<file path="src/rtl/fifosync_pkg.sv">
// Shared constants and pointer-compare helpers for the fifo_sync queue.
// Helpers take zero-extended pointers plus the address width so any depth can share them.
package fifosync_pkg;

    localparam int FIFOSYNC_DATA_WIDTH = 32;
    localparam int FIFOSYNC_ADDR_WIDTH = 6;
    localparam int PTR_EXT_W           = 32;

    typedef logic [PTR_EXT_W-1:0] ptr_ext_t;

    function automatic ptr_ext_t ptr_mask(input int aw);
        return (ptr_ext_t'(1) << aw) - ptr_ext_t'(1);
    endfunction

    // Occupancy is the pointer difference modulo 2**(aw+1).
    function automatic ptr_ext_t ptr_count(input ptr_ext_t w, input ptr_ext_t r, input int aw);
        return (w - r) & ptr_mask(aw + 1);
    endfunction

    function automatic logic ptr_empty(input ptr_ext_t w, input ptr_ext_t r);
        return w == r;
    endfunction

    // A difference of exactly 2**aw means equal low bits with opposite wrap bits.
    function automatic logic ptr_full(input ptr_ext_t w, input ptr_ext_t r, input int aw);
        return ptr_count(w, r, aw) == (ptr_ext_t'(1) << aw);
    endfunction

endpackage

</file>
<file path="src/rtl/fifosync_mem.sv">
// Two-port storage: synchronous write, asynchronous read, no reset.
// Zero read latency; no backpressure of its own.
module fifosync_mem #(
    parameter int ADDRESS_WIDTH = 6,
    parameter int DATA_WIDTH    = 32
) (
    input  logic                     clk_i,
    input  logic                     we_i,
    input  logic [ADDRESS_WIDTH-1:0] waddr_i,
    input  logic [DATA_WIDTH-1:0]    wdata_i,
    input  logic [ADDRESS_WIDTH-1:0] raddr_i,
    output logic [DATA_WIDTH-1:0]    rdata_o
);

    logic [DATA_WIDTH-1:0] mem_q [2**ADDRESS_WIDTH];

    always_ff @(posedge clk_i) begin
        if (we_i) begin
            mem_q[waddr_i] <= wdata_i;
        end
    end

    assign rdata_o = mem_q[raddr_i];

endmodule

</file>
<file path="src/rtl/fifo_sync.sv">
// Single-clock FWFT FIFO with count, almost flags, flush; sticky ovf/udf under FIFOSYNC_STICKY_ERR_EN.
// Push-to-head latency 1 cycle; pushes while full are dropped unless paired with a pop.
module fifo_sync
    import fifosync_pkg::*;
#(
    parameter int DATA_WIDTH    = FIFOSYNC_DATA_WIDTH,
    parameter int ADDRESS_WIDTH = FIFOSYNC_ADDR_WIDTH,
    parameter int AFULL_THRESH  = 2**ADDRESS_WIDTH - 4,
    parameter int AEMPTY_THRESH = 4
) (
    input  logic                   fifosync_clk_i,
    input  logic                   fifosync_rstn_i,
    input  logic                   fifosync_clear_i,
    input  logic                   fifosync_push_i,
    input  logic [DATA_WIDTH-1:0]  fifosync_data_i,
    input  logic                   fifosync_pop_i,
    output logic [DATA_WIDTH-1:0]  fifosync_data_o,
    output logic                   fifosync_full_o,
    output logic                   fifosync_empty_o,
    output logic                   fifosync_afull_o,
    output logic                   fifosync_aempty_o,
    output logic [ADDRESS_WIDTH:0] fifosync_count_o,
    output logic                   fifosync_ovf_o,
    output logic                   fifosync_udf_o
);

    typedef logic [ADDRESS_WIDTH:0] ptr_t;

    localparam ptr_t AFULL_T  = ptr_t'(AFULL_THRESH);
    localparam ptr_t AEMPTY_T = ptr_t'(AEMPTY_THRESH);

    ptr_t wptr_q, wptr_d, rptr_q, rptr_d;
    ptr_t count;
    logic full, empty, push_acc, pop_acc;

    assign count = ptr_t'(ptr_count(ptr_ext_t'(wptr_q), ptr_ext_t'(rptr_q), ADDRESS_WIDTH));
    assign full  = ptr_full(ptr_ext_t'(wptr_q), ptr_ext_t'(rptr_q), ADDRESS_WIDTH);
    assign empty = ptr_empty(ptr_ext_t'(wptr_q), ptr_ext_t'(rptr_q));

    // A pop alongside a push while full frees the slot the push lands in.
    assign push_acc = fifosync_push_i & (~full | fifosync_pop_i);
    assign pop_acc  = fifosync_pop_i & ~empty;

    always_comb begin
        wptr_d = wptr_q;
        rptr_d = rptr_q;
        if (fifosync_clear_i) begin
            wptr_d = '0;
            rptr_d = '0;
        end else begin
            if (push_acc) wptr_d = wptr_q + ptr_t'(1);
            if (pop_acc)  rptr_d = rptr_q + ptr_t'(1);
        end
    end

    always_ff @(posedge fifosync_clk_i or negedge fifosync_rstn_i) begin
        if (!fifosync_rstn_i) begin
            wptr_q <= '0;
            rptr_q <= '0;
        end else begin
            wptr_q <= wptr_d;
            rptr_q <= rptr_d;
        end
    end

    fifosync_mem #(
        .ADDRESS_WIDTH (ADDRESS_WIDTH),
        .DATA_WIDTH    (DATA_WIDTH)
    ) u_mem (
        .clk_i   (fifosync_clk_i),
        .we_i    (push_acc & ~fifosync_clear_i),
        .waddr_i (wptr_q[ADDRESS_WIDTH-1:0]),
        .wdata_i (fifosync_data_i),
        .raddr_i (rptr_q[ADDRESS_WIDTH-1:0]),
        .rdata_o (fifosync_data_o)
    );

    assign fifosync_count_o  = count;
    assign fifosync_full_o   = full;
    assign fifosync_empty_o  = empty;
    assign fifosync_afull_o  = count >= AFULL_T;
    assign fifosync_aempty_o = count <= AEMPTY_T;

`ifdef FIFOSYNC_STICKY_ERR_EN
    logic ovf_q, ovf_d, udf_q, udf_d;

    always_comb begin
        ovf_d = ovf_q | (fifosync_push_i & full & ~fifosync_pop_i);
        udf_d = udf_q | (fifosync_pop_i & empty & ~fifosync_push_i);
        if (fifosync_clear_i) begin
            ovf_d = 1'b0;
            udf_d = 1'b0;
        end
    end

    always_ff @(posedge fifosync_clk_i or negedge fifosync_rstn_i) begin
        if (!fifosync_rstn_i) begin
            ovf_q <= 1'b0;
            udf_q <= 1'b0;
        end else begin
            ovf_q <= ovf_d;
            udf_q <= udf_d;
        end
    end

    assign fifosync_ovf_o = ovf_q;
    assign fifosync_udf_o = udf_q;
`else
    assign fifosync_ovf_o = 1'b0;
    assign fifosync_udf_o = 1'b0;
`endif

endmodule
</file>
<file path="config.mk">
export PLATFORM = ihp-sg13g2
export DESIGN_NAME = fifo_sync
export DESIGN_NICKNAME = d
export VERILOG_FILES = /design/src/rtl/fifosync_pkg.sv /design/src/rtl/fifosync_mem.sv /design/src/rtl/fifo_sync.sv
export SDC_FILE = /design/constraint.sdc
export NUM_CORES = 2
export LEC_CHECK = 0
export BUFFER_PORTS_ARGS = -buffer_cell sg13g2_buf_4
export CORE_MARGIN = 24
export CORE_UTILIZATION = 30
export CTS_BUF_LIST = sg13g2_buf_2 sg13g2_buf_4 sg13g2_buf_8
export DETAILED_ROUTE_END_ITERATION = 16
export HOLD_SLACK_MARGIN = 0.15
export SKIP_CTS_REPAIR_TIMING = 1
export SKIP_LAST_GASP = 1
export SYNTH_ARGS = -nofsm -noshare
export SYNTH_HDL_FRONTEND = slang
export SYNTH_SLANG_ARGS = --single-unit
</file>
<file path="constraint.sdc">
create_clock -name fifosync_clk_i -period 1.75 [get_ports fifosync_clk_i]
set_input_delay 0.2625 -clock fifosync_clk_i [delete_from_list [all_inputs] [get_ports fifosync_clk_i]]
set_output_delay 0.2625 -clock fifosync_clk_i [all_outputs]
set_load 0.02 [all_outputs]
</file>
# Word level (Yosys, flattened, before mapping)
# Memories as Yosys holds them, arrays and structs flattened.
# Index checks and enable logic that the tools add are counted.
[totals] output_inout_bits=45 word_cells=25 mem_count=1 in_bits=37 regBits=14 ramBits=2048
[classes] bitwise=7 n_eq_ne=2 order_cmp=2 n_reduce_logical=2 add_sub_neg=3 n_mux=6
[memory_table] name="u_mem.mem_q" depth=64 word_bits=32 read_ports=1 rd_clocked_by_memory_dff=0 write_ports=1 line="fifosync_mem.sv:15" source="logic [DATA_WIDTH-1:0] mem_q [2**ADDRESS_WIDTH];"
[op_table] cell="7-bit two-way mux" n=4
[op_table] cell="7-bit by 1-bit adder with 7-bit output, second input constant" n=2
[op_table] cell="7-bit == test" n=1
[op_table] cell="7-bit == test, second input constant" n=1
[op_table] cell="7-bit by 6-bit greater-or-equal comparator with 1-bit output, second input constant" n=1
[op_table] cell="7-bit by 3-bit less-or-equal comparator with 1-bit output, second input constant" n=1
[op_table] cell="7-bit subtractor" n=1
[op_table] cell="2-bit nonzero test" n=2
[op_table] cell="1-bit bitwise AND" n=3
[op_table] cell="1-bit inverter" n=3
[op_table] cell="1-bit two-way mux" n=2
[op_table] cell="1-bit bitwise OR" n=1

# Logic depth before layout (Yosys ltp)
[depth] ltp_word=8 depth_mapped=13 depth_no_buf=6

# By module
# A second synthesis with hierarchy kept.
[unflattened] cells_unflattened=6013 hier_area_um2=176204.9
[by_module_without_submodules] mod="fifosync_mem" area_each_um2=174170.9 instances=1 cells_each=5869 seq_area_each_um2=100329.1
[by_module_without_submodules] mod="fifo_sync" area_each_um2=2033.9 instances=1 cells_each=144 seq_area_each_um2=685.8

# Least setup slack after synthesis
# Ideal clock, no wire load.
[synth_path] path_kind="reg-to-output" start="register rptr_q[0]" end="output port fifosync_data_o[12]" setup_slack_ns=-0.005 arrival_time_ns=1.493 t_required_ns=1.487 path_buffers=5 path_stages_with_launch=9 path_cell_list="dfrbpq_1 > buf_1 > buf_4 > buf_2 > buf_4 > buf_2 > mux4_1 > mux4_1 > mux4_1"
[synth_via] elab_chain_len=1
[synth_rtl] element="from (decl)" line="fifo_sync.sv:32" source="ptr_t wptr_q, wptr_d, rptr_q, rptr_d;"
[synth_rtl] element="from (signal assigned)" line="fifo_sync.sv:62" source="rptr_q <= rptr_d;"
[synth_rtl] element="memory read 64 x 32 bit"
[synth_rtl] element="to (decl)" line="fifo_sync.sv:17" source="output logic [DATA_WIDTH-1:0] fifosync_data_o,"
# No other way between the ends.

# Worst setup path in the final report
[layout_path] start="register rptr_q[0]" end="output port fifosync_data_o[6]"
# Same word-level chain as after synthesis.

==> results.yml <==
sta:
  fmax_ghz: 0.409
  drv_fanout: 1
  fin_ws_ns: -0.693
  hold_viol: 0
  tightestPinTransition_ns: 0.388
  fin_crit_ns: 2.44
  finalCritPeriodShare: 1.40
  tns_ns: -413.62
  skew_ns: 0.0262
  setup_viol: 2083
  maxSlewViolCount: 0
  rsz0062_at_grt: "yes"
  slew_headroom: 0.845
worst_setup_path:
  worstPathArrival_ns: 2.18
  rr_startpoint: "rptr_q[0]"
  critPathLaunchType: "flip-flop"
  cp-endpoint: "fifosync_data_o[6]"
  reg2reg_to: "u_mem.mem_q[34][26]"
  regToRegSetupSlack_ns: -0.42
  worstPathRequired_ns: 1.49
  cp-startpoint: "rptr_q[0]"
  worst-r2r-cell-count: 15
  endpoint_kind: "output port"
  crit_type: "reg -> out"
  worst-path-max-fanout: 8
route:
  drc: 0
  drt_wl_total_um: 413000
  wl_per_cell_um: 45.2
  vias: 56800
  ant_nets: 0
  drtIter0Drc: 2988
  firstDrtPassIters: 5
  vias_per_cell: 6.21
cells_and_area:
  mostFrequentLayoutCell: "mux2_1"
  fin_util: 0.365
  layout.nets: 9146
  multi_input_area_um2: 65600
  area_delta_synth_final_pct: 21.1
  drive_gt1_frac: 0.151
  layout_common_cells: "mux2_1, dfrbpq_1, tiehi, buf_8, mux4_1"
  n_fill_cell: 35100
  seq_area_um2: 101000
logic_synthesis:
  avgSynthCellArea_um2: 30.5
  synth_warnings: 1
  synth.top_cells.by_area: "dfrbpq_1, mux2_1, mux4_1"
  ys_types: 35
  yosysSeqAreaShare: 0.561
  synthCells: 5904
  ys_ff_latch: 2062
  yosysTopAreaCell: "dfrbpq_1"
  synth.top_cell.area_share: 0.561
  synth_area_um2: 180000
  synthFlopType: "dfrbpq_1"
placement:
  post-place-ws_ns: -0.834
  dp_hpwl_um: 310000
  gp_congestion: 0.484
  io_buffers: 79
clock_network:
  clk_pin_slew_ns: 0.03
  cts_tree: "done"
  cts_root_buffer: "buf_8"
  cts_buffers: 332
  clk_latency_ns: 0.51
  cts_sinks: 2062
  cts_buffer_depth: 4
  cts_htree_levels: 6
die:
  die_h_um: 823
  num_io_pins: 82
  tap_cells: 0
  die_w_um: 823
  core_area_um2: 597000
  start_util: 0.302
  die_area_um2: 677000
  fp-row-count: 204
global_route:
  antenna_found_initial: 9
  grt_usage: 0.0752
  grt_pass1_wl_um: 569000
  grt_max_degree: 9
  grt-ovfl-total: 0
  grt_pass1_vias: 61200
min_path:
  hp-class: "reg -> reg"
run:
  max-cap-violations: 0
power_and_ir_drop:
  ir_worst_vdd_uv: 11500
  power.density_nw_per_um2: 491
  power_w: 0.107
  p_leak_nw: 25400
outcome:
  status: "finished, violations left"
  violations: "fanout limit, setup timing"
-- cells in the mapped netlist, types with 4 or more instances --
library cell	number
buf_4	27
xor2_1	10
buf_2	71
nand3_1	6
nand2b_1	7
and2_1	8
inv_1	4
a22oi_1	38
nand2_1	48
dfrbpq_1	2062
mux4_1	644
xnor2_1	9
o21ai_1	76
mux2_1	2060
buf_1	380
buf_16	167
nor2_1	128
nor4_1	11
buf_8	98
nor2b_1	15
nor3_1	5
-- area by class of cell --
class	count	area share
tie	2050	0.0682
inverter	6	0.000166
timing repair buffer	1566	0.129
multi-input combinational	3091	0.301
clock inverter	5	0.000166
clock buffer	353	0.0382
antenna	5	0.000125
sequential	2062	0.463
-- worst min-delay path by stage --
stage,startpoint,end,slack (ns),depth (start not counted)
final,u_mem.mem_q[61][8],u_mem.mem_q[61][8],0.32,1
after global routing,fifosync_data_i[2],u_mem.mem_q[0][2],0.23,3
after CTS,fifosync_data_i[15],u_mem.mem_q[63][15],-0.17,2
after detailed placement,u_mem.mem_q[40][23],u_mem.mem_q[40][23],0.31,1
after global placement,u_mem.mem_q[1][10],u_mem.mem_q[1][10],0.31,1
after floorplan,u_mem.mem_q[13][10],u_mem.mem_q[13][10],0.30,1
-- worst max-delay path, stage by stage (launching register included) --
cell	delay [ns]
dfrbpq_2	0.21
buf_8	0.11
buf_16	0.10
buf_16	0.09
buf_16	0.08
buf_16	0.08
mux4_1	0.25
mux4_1	0.20
a22oi_1	0.26
nand2_2	0.19
buf_8	0.12
-- state kept, by name, summed over array words and instances (netlist names) --
register,count
rptr_q,7
u_mem.mem_q,2048
wptr_q,7
-- stage by stage --
step	hold slack [ns]	std cells	area (um^2)
floorplan	0.299	7952	195000
global placement	0.308	8609	204000
detailed placement	0.309	8610	204000
CTS	-0.167	8968	212000
global route	0.232	9136	218000
finish	0.316	9138	218000
-- report_power, final --
part	total, W	switching (W)	internal, W
logic	0.0147	0.00514	0.00951
clock network	0.0272	0.0123	0.0149
registers	0.0653	0.000346	0.0650
total	0.107	0.0178	0.0894
-- metal layers --
| layer | GRT usage | routed length (um) | vias up |
|---|---|---|---|
| Metal1 | - | - | 28600 |
| Metal2 | 0.173 | 212000 | 27100 |
| Metal3 | 0.129 | 191000 | 959 |
| Metal4 | 0.00164 | 8990 | 54 |
| Metal5 | 0.000374 | 1290 | - |
-- kinds of logic after synthesis --
group / Yosys count / share of synthesized area
AOI/OAI and AO/OA: 122 / 0.00665
xor gates and xnor gates: 19 / 0.00153
buffers and inverters: 749 / 0.0761
DFF: 2062 / 0.561
muxes: 2704 / 0.344
other: 2 / 0.0000806
and+or+nand+nor: 246 / 0.0112
(Power assumes the default switching activity.)
